<file path="config.mk">
export PLATFORM = asap7
export DESIGN_NAME = fb_sram_arbiter_flat
export DESIGN_NICKNAME = d
export VERILOG_FILES = /design/src/rtl/fb_pkg.sv /design/src/rtl/fb_sram_arbiter_if.sv /design/src/rtl/wr_post_fifo.sv /design/src/rtl/fb_sram_arbiter.sv /design/src/flat_wrapper.sv
export SDC_FILE = /design/constraint.sdc
export NUM_CORES = 1
export LEC_CHECK = 0
export ABC_AREA = 1
export BUFFER_PORTS_ARGS = -buffer_cell BUFx2_ASAP7_75t_R
export CORE_ASPECT_RATIO = 1.25
export CORE_UTILIZATION = 44
export CORNER = TC
export CTS_CLUSTER_DIAMETER = 25
export DETAILED_ROUTE_END_ITERATION = 10
export PLACE_DENSITY = 0.7
export RECOVER_POWER = 50
export SYNTH_ARGS = -nofsm -noshare
export SYNTH_HDL_FRONTEND = slang
export SYNTH_SLANG_ARGS = --single-unit
export TNS_END_PERCENT = 30
</file>
<file path="constraint.sdc">
# times in ps, capacitances in fF
create_clock -name clk -period 380 [get_ports clk]
set_input_delay 114 -clock clk [delete_from_list [all_inputs] [get_ports clk]]
set_output_delay 114 -clock clk [all_outputs]
set_load 10 [all_outputs]
</file>
<file path="src/rtl/fb_pkg.sv">
// fb_pkg: shared types and constants for the frame-buffer SRAM arbiter
package fb_pkg;
  localparam int AW_DEF = 16;
  localparam int DW_DEF = 8;
  localparam int RD_CYCLES = 2;
  localparam int WR_CYCLES = 3;
  typedef enum logic [2:0] {IDLE, RD_A, RD_B, WR_A, WR_B, WR_C} state_t;
  typedef enum logic [1:0] {SRC_RD, SRC_FIFO, SRC_CLR} src_t;
endpackage

</file>
<file path="src/rtl/fb_sram_arbiter_if.sv">
// fb_sram_arbiter_if: requester handshakes plus SRAM pin-side signals of the arbiter
interface fb_sram_arbiter_if import fb_pkg::*; #(
  parameter int AW = AW_DEF,
  parameter int DW = DW_DEF
) ();
  logic          rdReq;
  logic [AW-1:0] rdAddr;
  logic [DW-1:0] rdData;
  logic          rdValid;
  logic          rdLate;
  logic          wrReq;
  logic [AW-1:0] wrAddr;
  logic [DW-1:0] wrData;
  logic          wrFull;
  logic          wrOverflow;
  logic          clrStart;
  logic [DW-1:0] clrValue;
  logic          clrBusy;
  logic          clrDone;
  logic [AW-1:0] aMem;
  logic [DW-1:0] dMemIn;
  logic [DW-1:0] dMemOut;
  logic          dirout;
  logic          nCsMem;
  logic          nOeMem;
  logic          nWeMem;
  modport slave (
    input  rdReq, rdAddr, wrReq, wrAddr, wrData, clrStart, clrValue, dMemIn,
    output rdData, rdValid, rdLate, wrFull, wrOverflow, clrBusy, clrDone,
           aMem, dMemOut, dirout, nCsMem, nOeMem, nWeMem
  );
  modport master (
    output rdReq, rdAddr, wrReq, wrAddr, wrData, clrStart, clrValue, dMemIn,
    input  rdData, rdValid, rdLate, wrFull, wrOverflow, clrBusy, clrDone,
           aMem, dMemOut, dirout, nCsMem, nOeMem, nWeMem
  );
endinterface

</file>
<file path="src/rtl/wr_post_fifo.sv">
// wr_post_fifo: synchronous {addr,data} write-posting FIFO; pushes while full are dropped
module wr_post_fifo #(
  parameter int AW = 16,
  parameter int DW = 8,
  parameter int DEPTH = 4
) (
  input  logic                   clk,
  input  logic                   reset,
  input  logic                   push_i,
  input  logic [AW-1:0]          addr_i,
  input  logic [DW-1:0]          data_i,
  input  logic                   pop_i,
  output logic [AW-1:0]          addr_o,
  output logic [DW-1:0]          data_o,
  output logic                   full_o,
  output logic                   empty_o,
  output logic [$clog2(DEPTH):0] count_o
);
  localparam int PW = $clog2(DEPTH);
  logic [AW+DW-1:0] mem_q [DEPTH];
  logic [PW-1:0] wp_q, rp_q;
  logic [PW:0] cnt_q;
  logic do_push, do_pop;
  assign full_o = cnt_q == (PW+1)'(DEPTH);
  assign empty_o = cnt_q == '0;
  assign count_o = cnt_q;
  assign do_push = push_i && !full_o;
  assign do_pop = pop_i && !empty_o;
  assign {addr_o, data_o} = mem_q[rp_q];
  always_ff @(posedge clk) begin
    if (reset) begin
      wp_q <= '0;
      rp_q <= '0;
      cnt_q <= '0;
    end else begin
      if (do_push) mem_q[wp_q] <= {addr_i, data_i};
      wp_q <= wp_q + PW'(do_push);
      rp_q <= rp_q + PW'(do_pop);
      cnt_q <= cnt_q + (PW+1)'(do_push) - (PW+1)'(do_pop);
    end
  end
endmodule

</file>
<file path="src/rtl/fb_sram_arbiter.sv">
// fb_sram_arbiter: shares one async SRAM between display reads, posted capture writes and a clear engine
module fb_sram_arbiter import fb_pkg::*; #(
  parameter int AW = AW_DEF,
  parameter int DW = DW_DEF,
  parameter int FIFO_DEPTH = 4
) (
  input logic clk,
  input logic reset,
  fb_sram_arbiter_if.slave bus
);
  localparam int CW = $clog2(FIFO_DEPTH) + 1;
  state_t state_q;
  src_t src_q;
  logic [AW-1:0] a_q, rd_addr_q, rd_addr_d, f_addr;
  logic [DW-1:0] d_q, rd_data_q, clr_val_q, f_data;
  logic [AW:0] clr_cnt_q;
  logic [CW-1:0] f_count;
  logic dir_q, ncs_q, noe_q, nwe_q;
  logic rd_pend_q, rd_valid_q, rd_late_q, ovf_q, clr_busy_q, clr_done_q;
  logic f_full, f_empty;
  logic decide, rd_any, rd_go, fifo_go, clr_go, clr_last;
  wr_post_fifo #(.AW(AW), .DW(DW), .DEPTH(FIFO_DEPTH)) u_fifo (
    .clk(clk), .reset(reset),
    .push_i(bus.wrReq), .addr_i(bus.wrAddr), .data_i(bus.wrData),
    .pop_i(fifo_go), .addr_o(f_addr), .data_o(f_data),
    .full_o(f_full), .empty_o(f_empty), .count_o(f_count)
  );
  assign decide = state_q == IDLE || state_q == RD_B || state_q == WR_C;
  assign rd_any = bus.rdReq || rd_pend_q;
  assign rd_addr_d = bus.rdReq ? bus.rdAddr : rd_addr_q;
  assign rd_go = decide && rd_any;
  assign fifo_go = decide && !rd_any && !f_empty;
  // counter MSB marks that the final clear address has already been issued
  assign clr_go = decide && !rd_any && f_empty && clr_busy_q && !clr_cnt_q[AW];
  assign clr_last = state_q == WR_C && src_q == SRC_CLR && clr_cnt_q[AW];
  always_ff @(posedge clk) begin
    if (reset) begin
      state_q <= IDLE;
      src_q <= SRC_RD;
      a_q <= '0;
      d_q <= '0;
      dir_q <= 1'b1;
      ncs_q <= 1'b1;
      noe_q <= 1'b1;
      nwe_q <= 1'b1;
      rd_pend_q <= 1'b0;
      rd_addr_q <= '0;
      rd_data_q <= '0;
      rd_valid_q <= 1'b0;
      rd_late_q <= 1'b0;
      ovf_q <= 1'b0;
      clr_busy_q <= 1'b0;
      clr_done_q <= 1'b0;
      clr_val_q <= '0;
      clr_cnt_q <= '0;
    end else begin
      rd_valid_q <= state_q == RD_B;
      if (state_q == RD_B) rd_data_q <= bus.dMemIn;
      if (bus.rdReq && rd_pend_q) rd_late_q <= 1'b1;
      if (bus.wrReq && f_full) ovf_q <= 1'b1;
      rd_pend_q <= rd_go ? 1'b0 : rd_any;
      if (bus.rdReq) rd_addr_q <= bus.rdAddr;
      clr_done_q <= clr_last;
      if (clr_go) clr_cnt_q <= clr_cnt_q + 1'b1;
      if (clr_last) clr_busy_q <= 1'b0;
      else if (bus.clrStart && !clr_busy_q) begin
        clr_busy_q <= 1'b1;
        clr_val_q <= bus.clrValue;
        clr_cnt_q <= '0;
      end
      if (rd_go) begin
        state_q <= RD_A;
        src_q <= SRC_RD;
        a_q <= rd_addr_d;
        d_q <= '0;
        {ncs_q, noe_q, nwe_q, dir_q} <= 4'b0011;
      end else if (fifo_go || clr_go) begin
        state_q <= WR_A;
        src_q <= fifo_go ? SRC_FIFO : SRC_CLR;
        a_q <= fifo_go ? f_addr : clr_cnt_q[AW-1:0];
        d_q <= fifo_go ? f_data : clr_val_q;
        {ncs_q, noe_q, nwe_q, dir_q} <= 4'b0110;
      end else if (decide) begin
        state_q <= IDLE;
        a_q <= '0;
        d_q <= '0;
        {ncs_q, noe_q, nwe_q, dir_q} <= 4'b1111;
      end else begin
        state_q <= state_q == RD_A ? RD_B : state_q == WR_A ? WR_B : WR_C;
        nwe_q <= state_q != WR_A;
      end
    end
  end
  assign bus.aMem = a_q;
  assign bus.dMemOut = d_q;
  assign bus.dirout = dir_q;
  assign bus.nCsMem = ncs_q;
  assign bus.nOeMem = noe_q;
  assign bus.nWeMem = nwe_q;
  assign bus.rdData = rd_data_q;
  assign bus.rdValid = rd_valid_q;
  assign bus.rdLate = rd_late_q;
  assign bus.wrFull = f_count == CW'(FIFO_DEPTH);
  assign bus.wrOverflow = ovf_q;
  assign bus.clrBusy = clr_busy_q;
  assign bus.clrDone = clr_done_q;
endmodule

</file>
<file path="src/flat_wrapper.sv">
// flat-port wrapper written by rule: the top's interface ports become plain ports
module fb_sram_arbiter_flat import fb_pkg::*;
#(
  parameter int AW = AW_DEF,
  parameter int DW = DW_DEF,
  parameter int FIFO_DEPTH = 4
)
  (clk, reset, bus_rdReq, bus_rdAddr, bus_wrReq, bus_wrAddr, bus_wrData, bus_clrStart, bus_clrValue, bus_dMemIn, bus_rdData, bus_rdValid, bus_rdLate, bus_wrFull, bus_wrOverflow, bus_clrBusy, bus_clrDone, bus_aMem, bus_dMemOut, bus_dirout, bus_nCsMem, bus_nOeMem, bus_nWeMem);
  fb_sram_arbiter_if #(.AW(AW), .DW(DW)) bus_i ();
  input logic clk;
  input logic reset;
  input wire logic [$bits(bus_i.rdReq)-1:0] bus_rdReq;
  input wire logic [$bits(bus_i.rdAddr)-1:0] bus_rdAddr;
  input wire logic [$bits(bus_i.wrReq)-1:0] bus_wrReq;
  input wire logic [$bits(bus_i.wrAddr)-1:0] bus_wrAddr;
  input wire logic [$bits(bus_i.wrData)-1:0] bus_wrData;
  input wire logic [$bits(bus_i.clrStart)-1:0] bus_clrStart;
  input wire logic [$bits(bus_i.clrValue)-1:0] bus_clrValue;
  input wire logic [$bits(bus_i.dMemIn)-1:0] bus_dMemIn;
  output wire logic [$bits(bus_i.rdData)-1:0] bus_rdData;
  output wire logic [$bits(bus_i.rdValid)-1:0] bus_rdValid;
  output wire logic [$bits(bus_i.rdLate)-1:0] bus_rdLate;
  output wire logic [$bits(bus_i.wrFull)-1:0] bus_wrFull;
  output wire logic [$bits(bus_i.wrOverflow)-1:0] bus_wrOverflow;
  output wire logic [$bits(bus_i.clrBusy)-1:0] bus_clrBusy;
  output wire logic [$bits(bus_i.clrDone)-1:0] bus_clrDone;
  output wire logic [$bits(bus_i.aMem)-1:0] bus_aMem;
  output wire logic [$bits(bus_i.dMemOut)-1:0] bus_dMemOut;
  output wire logic [$bits(bus_i.dirout)-1:0] bus_dirout;
  output wire logic [$bits(bus_i.nCsMem)-1:0] bus_nCsMem;
  output wire logic [$bits(bus_i.nOeMem)-1:0] bus_nOeMem;
  output wire logic [$bits(bus_i.nWeMem)-1:0] bus_nWeMem;
  assign bus_i.rdReq = bus_rdReq;
  assign bus_i.rdAddr = bus_rdAddr;
  assign bus_i.wrReq = bus_wrReq;
  assign bus_i.wrAddr = bus_wrAddr;
  assign bus_i.wrData = bus_wrData;
  assign bus_i.clrStart = bus_clrStart;
  assign bus_i.clrValue = bus_clrValue;
  assign bus_i.dMemIn = bus_dMemIn;
  assign bus_rdData = bus_i.rdData;
  assign bus_rdValid = bus_i.rdValid;
  assign bus_rdLate = bus_i.rdLate;
  assign bus_wrFull = bus_i.wrFull;
  assign bus_wrOverflow = bus_i.wrOverflow;
  assign bus_clrBusy = bus_i.clrBusy;
  assign bus_clrDone = bus_i.clrDone;
  assign bus_aMem = bus_i.aMem;
  assign bus_dMemOut = bus_i.dMemOut;
  assign bus_dirout = bus_i.dirout;
  assign bus_nCsMem = bus_i.nCsMem;
  assign bus_nOeMem = bus_i.nOeMem;
  assign bus_nWeMem = bus_i.nWeMem;
  fb_sram_arbiter #(.AW(AW), .DW(DW), .FIFO_DEPTH(FIFO_DEPTH)) u_core (.clk(clk), .reset(reset), .bus(bus_i));
endmodule
</file>
**Word-level counts from Yosys, hierarchy flattened**

Memories as Yosys holds them, arrays and structs flattened. A register that Yosys moved wholly into a read port is not among the register bits.
Index checks and enable logic that the tools add are counted.

- Bits in writable memories: 96
- Memories: 1
- Flip-flop bits (word level): 95
- Logic and storage cells: 94
- Input port bits: 61
- Output and inout bits: 42

- Eq/ne operators: 7
- Reductions and logical operators: 31
- Muxes and demuxes: 26
- Add/sub/neg operators: 5
- Bitwise gates (word level): 1

Memory list:

| name | words | width | rd ports | clocked after memory_dff | wr ports | line | source |
|---|---|---|---|---|---|---|---|
| u_core.u_fifo.mem_q | 4 | 24 | 1 | 1 | 1 | wr_post_fifo.sv:20 | `logic [AW+DW-1:0] mem_q [DEPTH];` |

Operators with widths:

| kind | count |
|---|---|
| 16-bit 2-to-1 mux | 5 |
| 17-bit 2-to-1 mux | 3 |
| 8-bit 2-to-1 mux | 3 |
| 17-bit by 1-bit adder with 17-bit output (second input constant) | 1 |
| 1-bit logical AND | 13 |
| 1-bit 2-to-1 mux | 10 |
| 2-bit 2-to-1 mux | 5 |
| 3-bit by 2-bit equality test with 1-bit output (second input constant) | 2 |
| 3-bit equality test (second input constant) | 2 |
| 3-bit zero test | 2 |
| 1-bit zero test | 5 |
| 5-bit OR reduction | 1 |
| 2-bit by 1-bit adder with 2-bit output | 2 |
| 1-bit logical OR | 4 |
| 2-bit OR reduction | 2 |
| 4-bit OR reduction | 1 |
| 3-bit by 1-bit adder with 3-bit output | 1 |
| 3-bit by 1-bit equality test with 1-bit output (second input constant) | 1 |
| 3-bit by 2-bit != test with 1-bit output (second input constant) | 1 |
| 3-bit nonzero test | 1 |
| 3-bit by 1-bit subtractor with 3-bit output | 1 |
| 2-bit equality test (second input constant) | 1 |
| 2-bit AND reduction | 1 |
| 2-bit nonzero test | 1 |
| 1-bit NOT | 1 |

**Depth between registers and ports, before layout**

Gate-level depths: netlist of the first run.

- Word-level depth: 10
- Depth in mapped cells: 11
- Mapped depth without buffers: 10

**Modules after synthesis**

From an unflattened synthesis of the first run, not the netlist that was laid out.

- Cell total of the unflattened synthesis: 1155
- Area total of the unflattened synthesis: 141.718 um^2

By module, submodules not included:

| module | area each (um^2) | times used | seq. area each (um^2) | cells each |
|---|---|---|---|---|
| wr_post_fifo | 77.916 | 1 | 30.035 | 639 |
| fb_sram_arbiter | 63.802 | 1 | 25.661 | 516 |

**Least setup slack after synthesis of the first run**

No wires, ideal clock.

- Path type: input to register
- Start point: in bus_rdReq
- End point: reg u_core.u_fifo.cnt_q[1] (netlist: u_core.u_fifo.count_o[1])
- Slack: 26.7 ps
- Path buffers: 0
- Library setup time: 21.2 ps
- Data required time: 358.8 ps
- Cell stages on the path: 9
- Data arrival time: 332.2 ps
- Path through: INVx2 NAND2x2 NOR3x2 NAND2x1 NAND2x1 NAND2x1 AND2x4 FAx1 NOR2x1

- Word-level cells in the longest chain between the ends: 6

RTL lines:

| element | line | source |
|---|---|---|
| start, declared | flat_wrapper.sv:12 | `input wire logic [$bits(bus_i.rdReq)-1:0] bus_rdReq;` |
| 1-bit logical OR | fb_sram_arbiter.sv:29 | `assign rd_any = bus.rdReq \|\| rd_pend_q;` |
| 1-bit zero test | fb_sram_arbiter.sv:32 | `assign fifo_go = decide && !rd_any && !f_empty;` |
| 1-bit logical AND (2 in a row) | fb_sram_arbiter.sv:32 |  |
| 1-bit logical AND | wr_post_fifo.sv:28 | `assign do_pop = pop_i && !empty_o;` |
| 3-bit by 1-bit subtractor with 3-bit output | wr_post_fifo.sv:39 | `cnt_q <= cnt_q + (PW+1)'(do_push) - (PW+1)'(do_pop);` |
| end signal, assigned | wr_post_fifo.sv:39 |  |
| end, declared | wr_post_fifo.sv:22 | `logic [PW:0] cnt_q;` |

Every way passes these cells.
A chain may end at the register's enable or synchronous reset.

**Worst setup path in the final report of the first run**

- Start point: reg u_core.u_fifo.cnt_q[1] (netlist: u_core.u_fifo.count_o[1])
- End point: reg u_core.clr_cnt_q[1]

- Word-level cells in the longest chain between the ends: 7

RTL lines:

| element | line | source |
|---|---|---|
| 3-bit zero test * | wr_post_fifo.sv:25 | `assign empty_o = cnt_q == '0;` |
| 1-bit logical AND * (3 in a row) | fb_sram_arbiter.sv:34 | `assign clr_go = decide && !rd_any && f_empty && clr_busy_q && !clr_cnt_q[AW];` |
| 17-bit 2-to-1 mux * | fb_sram_arbiter.sv:64 | `if (clr_go) clr_cnt_q <= clr_cnt_q + 1'b1;` |
| 17-bit 2-to-1 mux | fb_sram_arbiter.sv:66 | `else if (bus.clrStart && !clr_busy_q) begin` |
| 17-bit 2-to-1 mux * | fb_sram_arbiter.sv:65 | `if (clr_last) clr_busy_q <= 1'b0;` |
| end signal, assigned | fb_sram_arbiter.sv:64 |  |
| end, declared | fb_sram_arbiter.sv:16 | `logic [AW:0] clr_cnt_q;` |

Mark *: on every way between the ends. The rest lies on a longest branch, timed or not.

==> results.md, run 1 <==
* Status: finished clean
* DRT M2 WL at 962 um
* CP Launch Point: u_core.u_fifo.count_o[1]
* Slew headroom at 0.2788
* Worst-path clk slew at between 15 and 20 ps
* Max_cap viols at 0
* Max Slew Vio Count at 0
* Quantity of I/O buffers inserted on ports at roughly 100
* Starting DRT DRC Count at 138
* Top sig layer: M5
* Worst path bufs/invs at 2
* Number of global-route vias before repair at a little under 8000
* Crit-path max FO at 10
* Synth area leaders: DFFHQNx1, AO21x1, NOR2x1
* Final net count at between 1000 and 1500
* Global-route wire length before repair at 3876 um
* Top cell type's share of synthesized area at 0.4345
* Overall Global Routing Usage at 0.08305
* Syn nets at 1036
* Number of synthesized register bits at 191
* Sequential area share after synthesis at 0.4345
* Mapped Cells at a little under 1000
* Minimum clock period after layout at around 370 ps
* Leakage at ~120 nW
* Routed Antenna Nets at 0
* DPL Wire Length at 1760 um
* Final WS setup at 12.84 ps
* Cts repair resizes at 0
* Yosys warns at 1
* Post-CTS Setup Repair Bufs at 0
* Crit path largest cell delay at roughly 73 ps
* Antenna fix cells at 0
* Final setup viols at 0
* DR vias/cell at around 7
* Worst setup SP type: register
* Total Die Area at 364.0 um2
* Clock tree from TritonCTS: done
* # fillers at 1537
* I/O Pins at roughly 100
* FF+latch area at ~56 um2
* Post-synth top flop: DFFHQNx1
* CP Data Required Time at around 460 ps
* Period utilization at 0.9662
* Final Skew at 6.566 ps
* Post-synth top cells: AO21x1, DFFHQNx1, NOR2x1, INVx1, NAND2x1
* RePlAce Congestion at approximately 0.58
* Layout area overhead at 9.953%
* WP data arrival at 443 ps
* Hold_buf cts at 0
* Maximum clock rate at 2.724 GHz
* Drt drc at 0
* Worst skew pair latency at slightly below 90 ps
* Worst-Margin Slew at between 200 and 250 ps
* Power Dens Cells at 17750 nW/um2
* Critical R2R Launch: u_core.u_fifo.count_o[1]
* Async set-reset flop share out of synthesis at 0
* RSZ-0062 raised after global routing: false
* Largest net degree at the start of global routing at 50
* Design Area, Final at 140.9 um2
* CTS H-Tree Depth at 4
* Die Ht at roughly 21 um
* DR WL/cell at around 2 um
* Clock Path Buffers at 2
* Final Hold Viols at 0
* Final wirelength at approximately 2400 um
* WL M4 at 157 um
* Grt ovf at 0
* Worst setup EP type: register
* Die X at between 15 and 20 um
* Placed cell area at about 140 um2
* Mean post-synth cell area at around 0.13 um2
* Netlist Area Pre-Place at roughly 130 um2
* Worst hold start: bus_clrValue[4]
* Slowest CP cell: DFFHQNx1
* Worst vdd ir at ~5.7 mV
* Cell family with most CP delay: simple AND/OR/NAND/NOR gates
* CORE AREA at between 200 and 300 um2
* Row cnt at 70
* Synth area leader: DFFHQNx1
* WL M3 at roughly 1200 um
* Total number of vias at 8281
* Cts bufs inserted at 17
* Initial Util at 0.4453
* Yosys cell types at 39
* Root Driver: BUFx4
* Layout Utilization at 0.4897
* R2R Setup Slk at 13 ps
* Top-count cell post-synth: AO21x1
* Fraction of layout cells with a size suffix above 1 at 0.2283
* Total power at 2.501 mW
* Total Neg Setup Slack at 0 ps
* HP Class: input pin to register
* Cells along the critical path: NAND3x1, NOR2x1, INVx1, NOR2x2, BUFx2, NAND2x1, AND2x2, AOI211x1
* Pre-Repair DR Iteration Count at 2
* Worst slack, placed at about 26 ps
* Area occupied by multi-input gates at between 60 and 70 um2
* CTS Sinks at approximately 190
* Critical Setup Path Class: register to register
[power breakdown]
part	internal, mW	switching, mW	total (mW)	leakage (nW)
logic	0.410	0.516	0.926	65.1
registers	0.963	0.137	1.10	43.2
clock network	0.251	0.224	0.475	7.58
total	1.62	0.877	2.50	116
[flip-flops by register name, indices dropped and copies added, names as in the netlist, 2 cells and up]
name,flops
u_core.state_q,3
u_core.bus.aMem,16
u_core.rd_addr_q,16
u_core.u_fifo.mem_q,96
u_core.u_fifo.wp_q,2
u_core.u_fifo.count_o,3
u_core.u_fifo.rp_q,2
u_core.bus.dMemOut,8
u_core.clr_val_q,8
u_core.clr_cnt_q,17
u_core.bus.rdData,8
u_core.src_q,2
[routing by layer]
| layer | global-route usage | vias up |
|---|---|---|
| M7 | 0 | - |
| M6 | 0 | 0 |
| M5 | 0.02471 | 0 |
| M4 | 0.02361 | 83 |
| M3 | 0.1732 | 332 |
| M2 | 0.1819 | 4458 |
| M1 | - | 3408 |
[cells by family (layout without fill, tap and decap cells)]
kind of cell    Yosys count  count (layout)  synth area share
compound gates          365             365            0.2774
simple gates            282             282            0.2120
flops                   191             191            0.4345
buf+inv                 133             232           0.07189
xor+xnor                  2               2          0.002503
fa+ha+maj                 1               1          0.001593
[through the flow]
stage | hold slack, ps | instances
detailed placement | 51.14 | 1181
global placement | 50.49 | 1181
finish | 50.17 | 1213
floorplan | 49.34 | 974
CTS | 47.27 | 1213
global route | 44.88 | 1213
[worst paths after layout]
check	endpoint	cells past startpoint
max	u_core.clr_cnt_q[1]	8
min	u_core.clr_val_q[4]	2
max reg2reg	u_core.clr_cnt_q[1]	8
min reg2reg	u_core.u_fifo.mem_q[1][16]	1
[final cells by class]
type,count,area share
multi-input cells,650,0.4464
flip-flops and latches,191,0.3952
repair buffers,126,0.06838
clock buffers,23,0.03145
well taps,140,0.02897
inverters,74,0.02348
clock inverters,9,0.006104
[cell usage in the layout (no fill, tap or decap), types with 2 or more instances in the layout]
| master | Yosys | routed |
|---|---|---|
| NOR3x1 | 9 | 9 |
| OR3x1 | 15 | 15 |
| AND2x4 | 2 | 2 |
| INVx5 | 0 | 4 |
| BUFx2 | 37 | 114 |
| INVx6 | 0 | 2 |
| NOR2x1 | 131 | 133 |
| NOR2x2 | 6 | 4 |
| BUFx10 | 0 | 17 |
| AOI21x1 | 48 | 48 |
| BUFx4f | 1 | 4 |
| AND2x2 | 21 | 21 |
| NAND2x2 | 4 | 4 |
| BUFx3 | 11 | 8 |
| NAND3x1 | 5 | 6 |
| INVx2 | 6 | 5 |
| INVx3 | 1 | 3 |
| OA211x2 | 10 | 10 |
| AO21x1 | 234 | 234 |
| AND3x2 | 1 | 2 |
| NAND2x1 | 62 | 62 |
| BUFx6f | 5 | 4 |
| DFFHQNx1 | 191 | 191 |
| AND4x1 | 2 | 2 |
| AND3x1 | 18 | 18 |
| INVx1 | 66 | 69 |
| OAI21x1 | 36 | 36 |
| OA21x2 | 33 | 33 |
(Power assumes the default switching activity.)
==> run 2: changes to the inputs <==
--- a/config.mk
+++ b/config.mk
@@ -11,9 +11,11 @@
 export CORE_UTILIZATION = 44
 export CORNER = TC
 export CTS_CLUSTER_DIAMETER = 25
+export CTS_CLUSTER_SIZE = 30
 export DETAILED_ROUTE_END_ITERATION = 10
 export PLACE_DENSITY = 0.7
 export RECOVER_POWER = 50
+export REMOVE_ABC_BUFFERS = 1
 export SYNTH_ARGS = -nofsm -noshare
 export SYNTH_HDL_FRONTEND = slang
 export SYNTH_SLANG_ARGS = --single-unit
==> run 2 against run 1 <==
Effect of this change:
- total power up 1.9%
- sequential share of layout area decreased by 0.26 points
- largest power group unchanged
- sequential cell count is the same
- highest routed layer unchanged
==> results.md, run 2 (synthesis results as in run 1) <==
* Worst vdd ir at 5.210 mV (was 5.678 mV)
* Worst skew pair latency at 88 ps (was 87 ps)
* Fraction of layout cells with a size suffix above 1 at 0.2296 (was 0.2283)
* Critical Setup Path Class: register to register (unchanged)
* Cts bufs inserted at 17 (unchanged)
* # fillers at 1498 (was 1537)
* CORE AREA at 287.8 um2 (unchanged)
* Post-CTS Setup Repair Bufs at 0 (unchanged)
* Initial Util at 0.4453 (unchanged)
* Busiest grt layer: M2 (unchanged)
* Max_cap viols at 0 (unchanged)
* Maximum clock rate at 2.740 GHz (was 2.724 GHz)
* Internal at 1.683 mW (was 1.624 mW)
* M4 Track Usage GR at 0.02350 (was 0.02361)
* Die Ht at 21.08 um (unchanged)
* WL M3 at 1239 um (was 1241 um)
* Leakage at 118.2 nW (was 115.8 nW)
* RePlAce Congestion at 0.5675 (was 0.5785)
* Post-placement cell count at 1184 (was 1181)
* CP Launch Point: u_core.u_fifo.count_o[1] (unchanged)
* Most frequent cells in the layout: AO21x1, DFFHQNx1, NOR2x1 (unchanged)
* Final wirelength at 2490 um (was 2438 um)
* Number of global-route vias before repair at 7729 (was 7744)
* Period utilization at 0.9604 (was 0.9662)
* Crit path largest cell delay at 72 ps (was 73 ps)
* DR WL/cell at 2.048 um (was 2.010 um)
* Most common cell after layout, fill and taps aside: AO21x1 (unchanged)
* Worst setup SP type: register (unchanged)
* Total Die Area at 364.0 um2 (unchanged)
* Final setup viols at 0 (unchanged)
* Status: finished clean (unchanged)
* Row cnt at 70 (unchanged)
* Power Dens Cells at 17960 nW/um2 (was 17750 nW/um2)
* Area occupied by multi-input gates at 62.72 um2 (was 62.91 um2)
* M3 usage at 0.1745 (was 0.1732)
* Cells along the critical path: NAND3x1, NOR2x1, INVx1, NOR2x2, BUFx3, NAND2x1, AND3x1 (was NAND3x1, NOR2x1, INVx1, NOR2x2, BUFx2, NAND2x1, AND2x2, AOI211x1)
* Worst hold start: bus_clrValue[1] (was bus_clrValue[4])
* Comb power frac at 0.360 (was 0.370)
* Worst slack, placed at 8.671 ps (was 26.09 ps)
* Critical R2R Launch: u_core.u_fifo.count_o[1] (unchanged)
* Hold Path Cell Cnt at 2 (unchanged)
* DRT M2 WL at 997 um (was 962 um)
* Sequential fraction of design power at 0.433 (was 0.440)
* Worst flop-to-flop path endpoint: u_core.clr_cnt_q[0] (was u_core.clr_cnt_q[1])
* Hold_buf cts at 0 (unchanged)
* DPL Wire Length at 1755 um (was 1760 um)
* Quantity of I/O buffers inserted on ports at 102 (unchanged)
* Worst-Margin Slew at 249.7 ps (was 230.8 ps)
* CTS Sinks at 191 (unchanged)
* Final Hold Viols at 0 (unchanged)
* Minimum clock period after layout at 365.0 ps (was 367.2 ps)
* Overall Global Routing Usage at 0.08490 (was 0.08305)
* Max Slew Vio Count at 0 (unchanged)
* Clock tree from TritonCTS: done (unchanged)
* Root Driver: BUFx4 (unchanged)
* Top flop regs: u_core.u_fifo.mem_q x96, u_core.clr_cnt_q x17 (unchanged)
* Worst setup EP type: register (unchanged)
* CP Data Required Time at 452 ps (was 456 ps)
* WP data arrival at 436 ps (was 443 ps)
* Switching share of power at 0.3396 (was 0.3507)
* Pre-Repair DR Iteration Count at 4 (was 2)
* Layout area overhead at 10.72% (was 9.953%)
* Largest Register: u_core.u_fifo.mem_q (unchanged)
* Worst path bufs/invs at 2 (unchanged)
* HP Class: input pin to register (unchanged)
* WL M4 at 183 um (was 157 um)
* FF+latch area at 55.71 um2 (was 55.70 um2)
* Grt ovf at 0 (unchanged)
* RSZ-0062 raised after global routing: false (unchanged)
* R2R Setup Slk at 15 ps (was 13 ps)
* Slew headroom at 0.2197 (was 0.2788)
* Cell family with most CP delay: simple AND/OR/NAND/NOR gates (unchanged)
* Die X at 17.27 um (unchanged)
* Hold path endpoint: u_core.clr_val_q[1] (was u_core.clr_val_q[4])
* Final WS setup at 15.04 ps (was 12.84 ps)
* Post-Layout Cell Count at 1216 (was 1213)
* CTS H-Tree Depth at 4 (unchanged)
* Max FFs per register at 96 (unchanged)
* Final net count at 1125 (was 1122)
* Crit-path max FO at 10 (unchanged)
* Worst-path clk slew at 17 ps (about the same)
* I/O Pins at 103 (unchanged)
* Final Skew at 7.631 ps (was 6.566 ps)
* Starting DRT DRC Count at 186 (was 138)
* DR vias/cell at 6.859 (was 6.827)
* Drt drc at 0 (unchanged)
* GR Layer Usage M2 at 0.1910 (was 0.1819)
* Antenna fix cells at 0 (unchanged)
* Clock power share at 0.206 (was 0.190)
* NetSw at 865.3 uW (was 877.1 uW)
* Worst Reg2Reg Path Length in Cells at 7 (was 8)
* Clock Path Buffers at 2 (unchanged)
* Routed Antenna Nets at 0 (unchanged)
* Global-route wire length before repair at 3942 um (was 3876 um)
* Slowest CP cell: DFFHQNx1 (unchanged)
* Layout Utilization at 0.4931 (was 0.4897)
* Total number of vias at 8341 (was 8281)
* Largest net degree at the start of global routing at 50 (unchanged)
## run 2: cell types whose count changed in the layout (fill, tap and decap cells not counted), sizes merged
cell / change
BUF: +8
INV: -5
## run 2: how the worst max path moves through the flow
| stage | to | slack, ps | cells after the start |
|---|---|---|---|
| detailed placement | u_core.u_fifo.count_o[1] | 9 | 10 |
| global route | u_core.clr_cnt_q[0] | 4 | 7 |
| global placement | u_core.u_fifo.count_o[1] | 16 | 10 |
| finish | u_core.clr_cnt_q[0] | 15 | 7 |
| CTS | bus_wrFull | 3 | 2 |
| floorplan | u_core.bus.aMem[10] | -145 | 6 |
## run 2: worst reg2reg max path: cells and delay by family (launching register included)
family / cells / stage delay, ps
buffers and inverters: 2 / 78
and+or+nand+nor: 5 / 201
DFF: 1 / 72
## run 2: power groups by stage
stage	combinational [mW]	sequential, mW	clock, mW
after detailed placement	0.931	1.13	0
after global placement	0.926	1.13	0
after global routing	0.965	1.12	0.549
after CTS	0.935	1.11	0.531
final	0.918	1.10	0.526
after floorplan	0.763	1.13	0
## run 2: per-layer routing
layer | vias to the layer above | part of all wire
M1 | 3414 | -
M2 | 4495 | 0.40
M3 | 360 | 0.50
M4 | 72 | 0.073
M5 | 0 | 0.028
M6 | 0 | 0
M7 | - | 0
## run 2: repair_timing
item                                    in CTS  in global routing
endpoints found under the hold margin        0                  0
endpoints found under the setup margin       0                  1
resized for setup                            0                  2
## run 2: metrics by stage
step                total power, mW  setup TNS [ps]  instance area, um2  hold slack, ps
floorplan                     1.892           -6217               122.4           49.44
global placement              2.054               0               137.0           50.52
detailed placement            2.060               0               137.0           51.07
CTS                           2.573               0               142.9           47.66
global route                  2.630               0               141.9           44.97
finish                        2.548               0               141.9           50.86
## run 2: layout make-up
type / instances / share of cell area
inverters: 74 / 0.02322
multi-input cells: 650 / 0.4420
well taps: 140 / 0.02877
clock buffers: 28 / 0.03976
repair buffers: 129 / 0.07141
clock inverters: 4 / 0.002260
flip-flops and latches: 191 / 0.3926
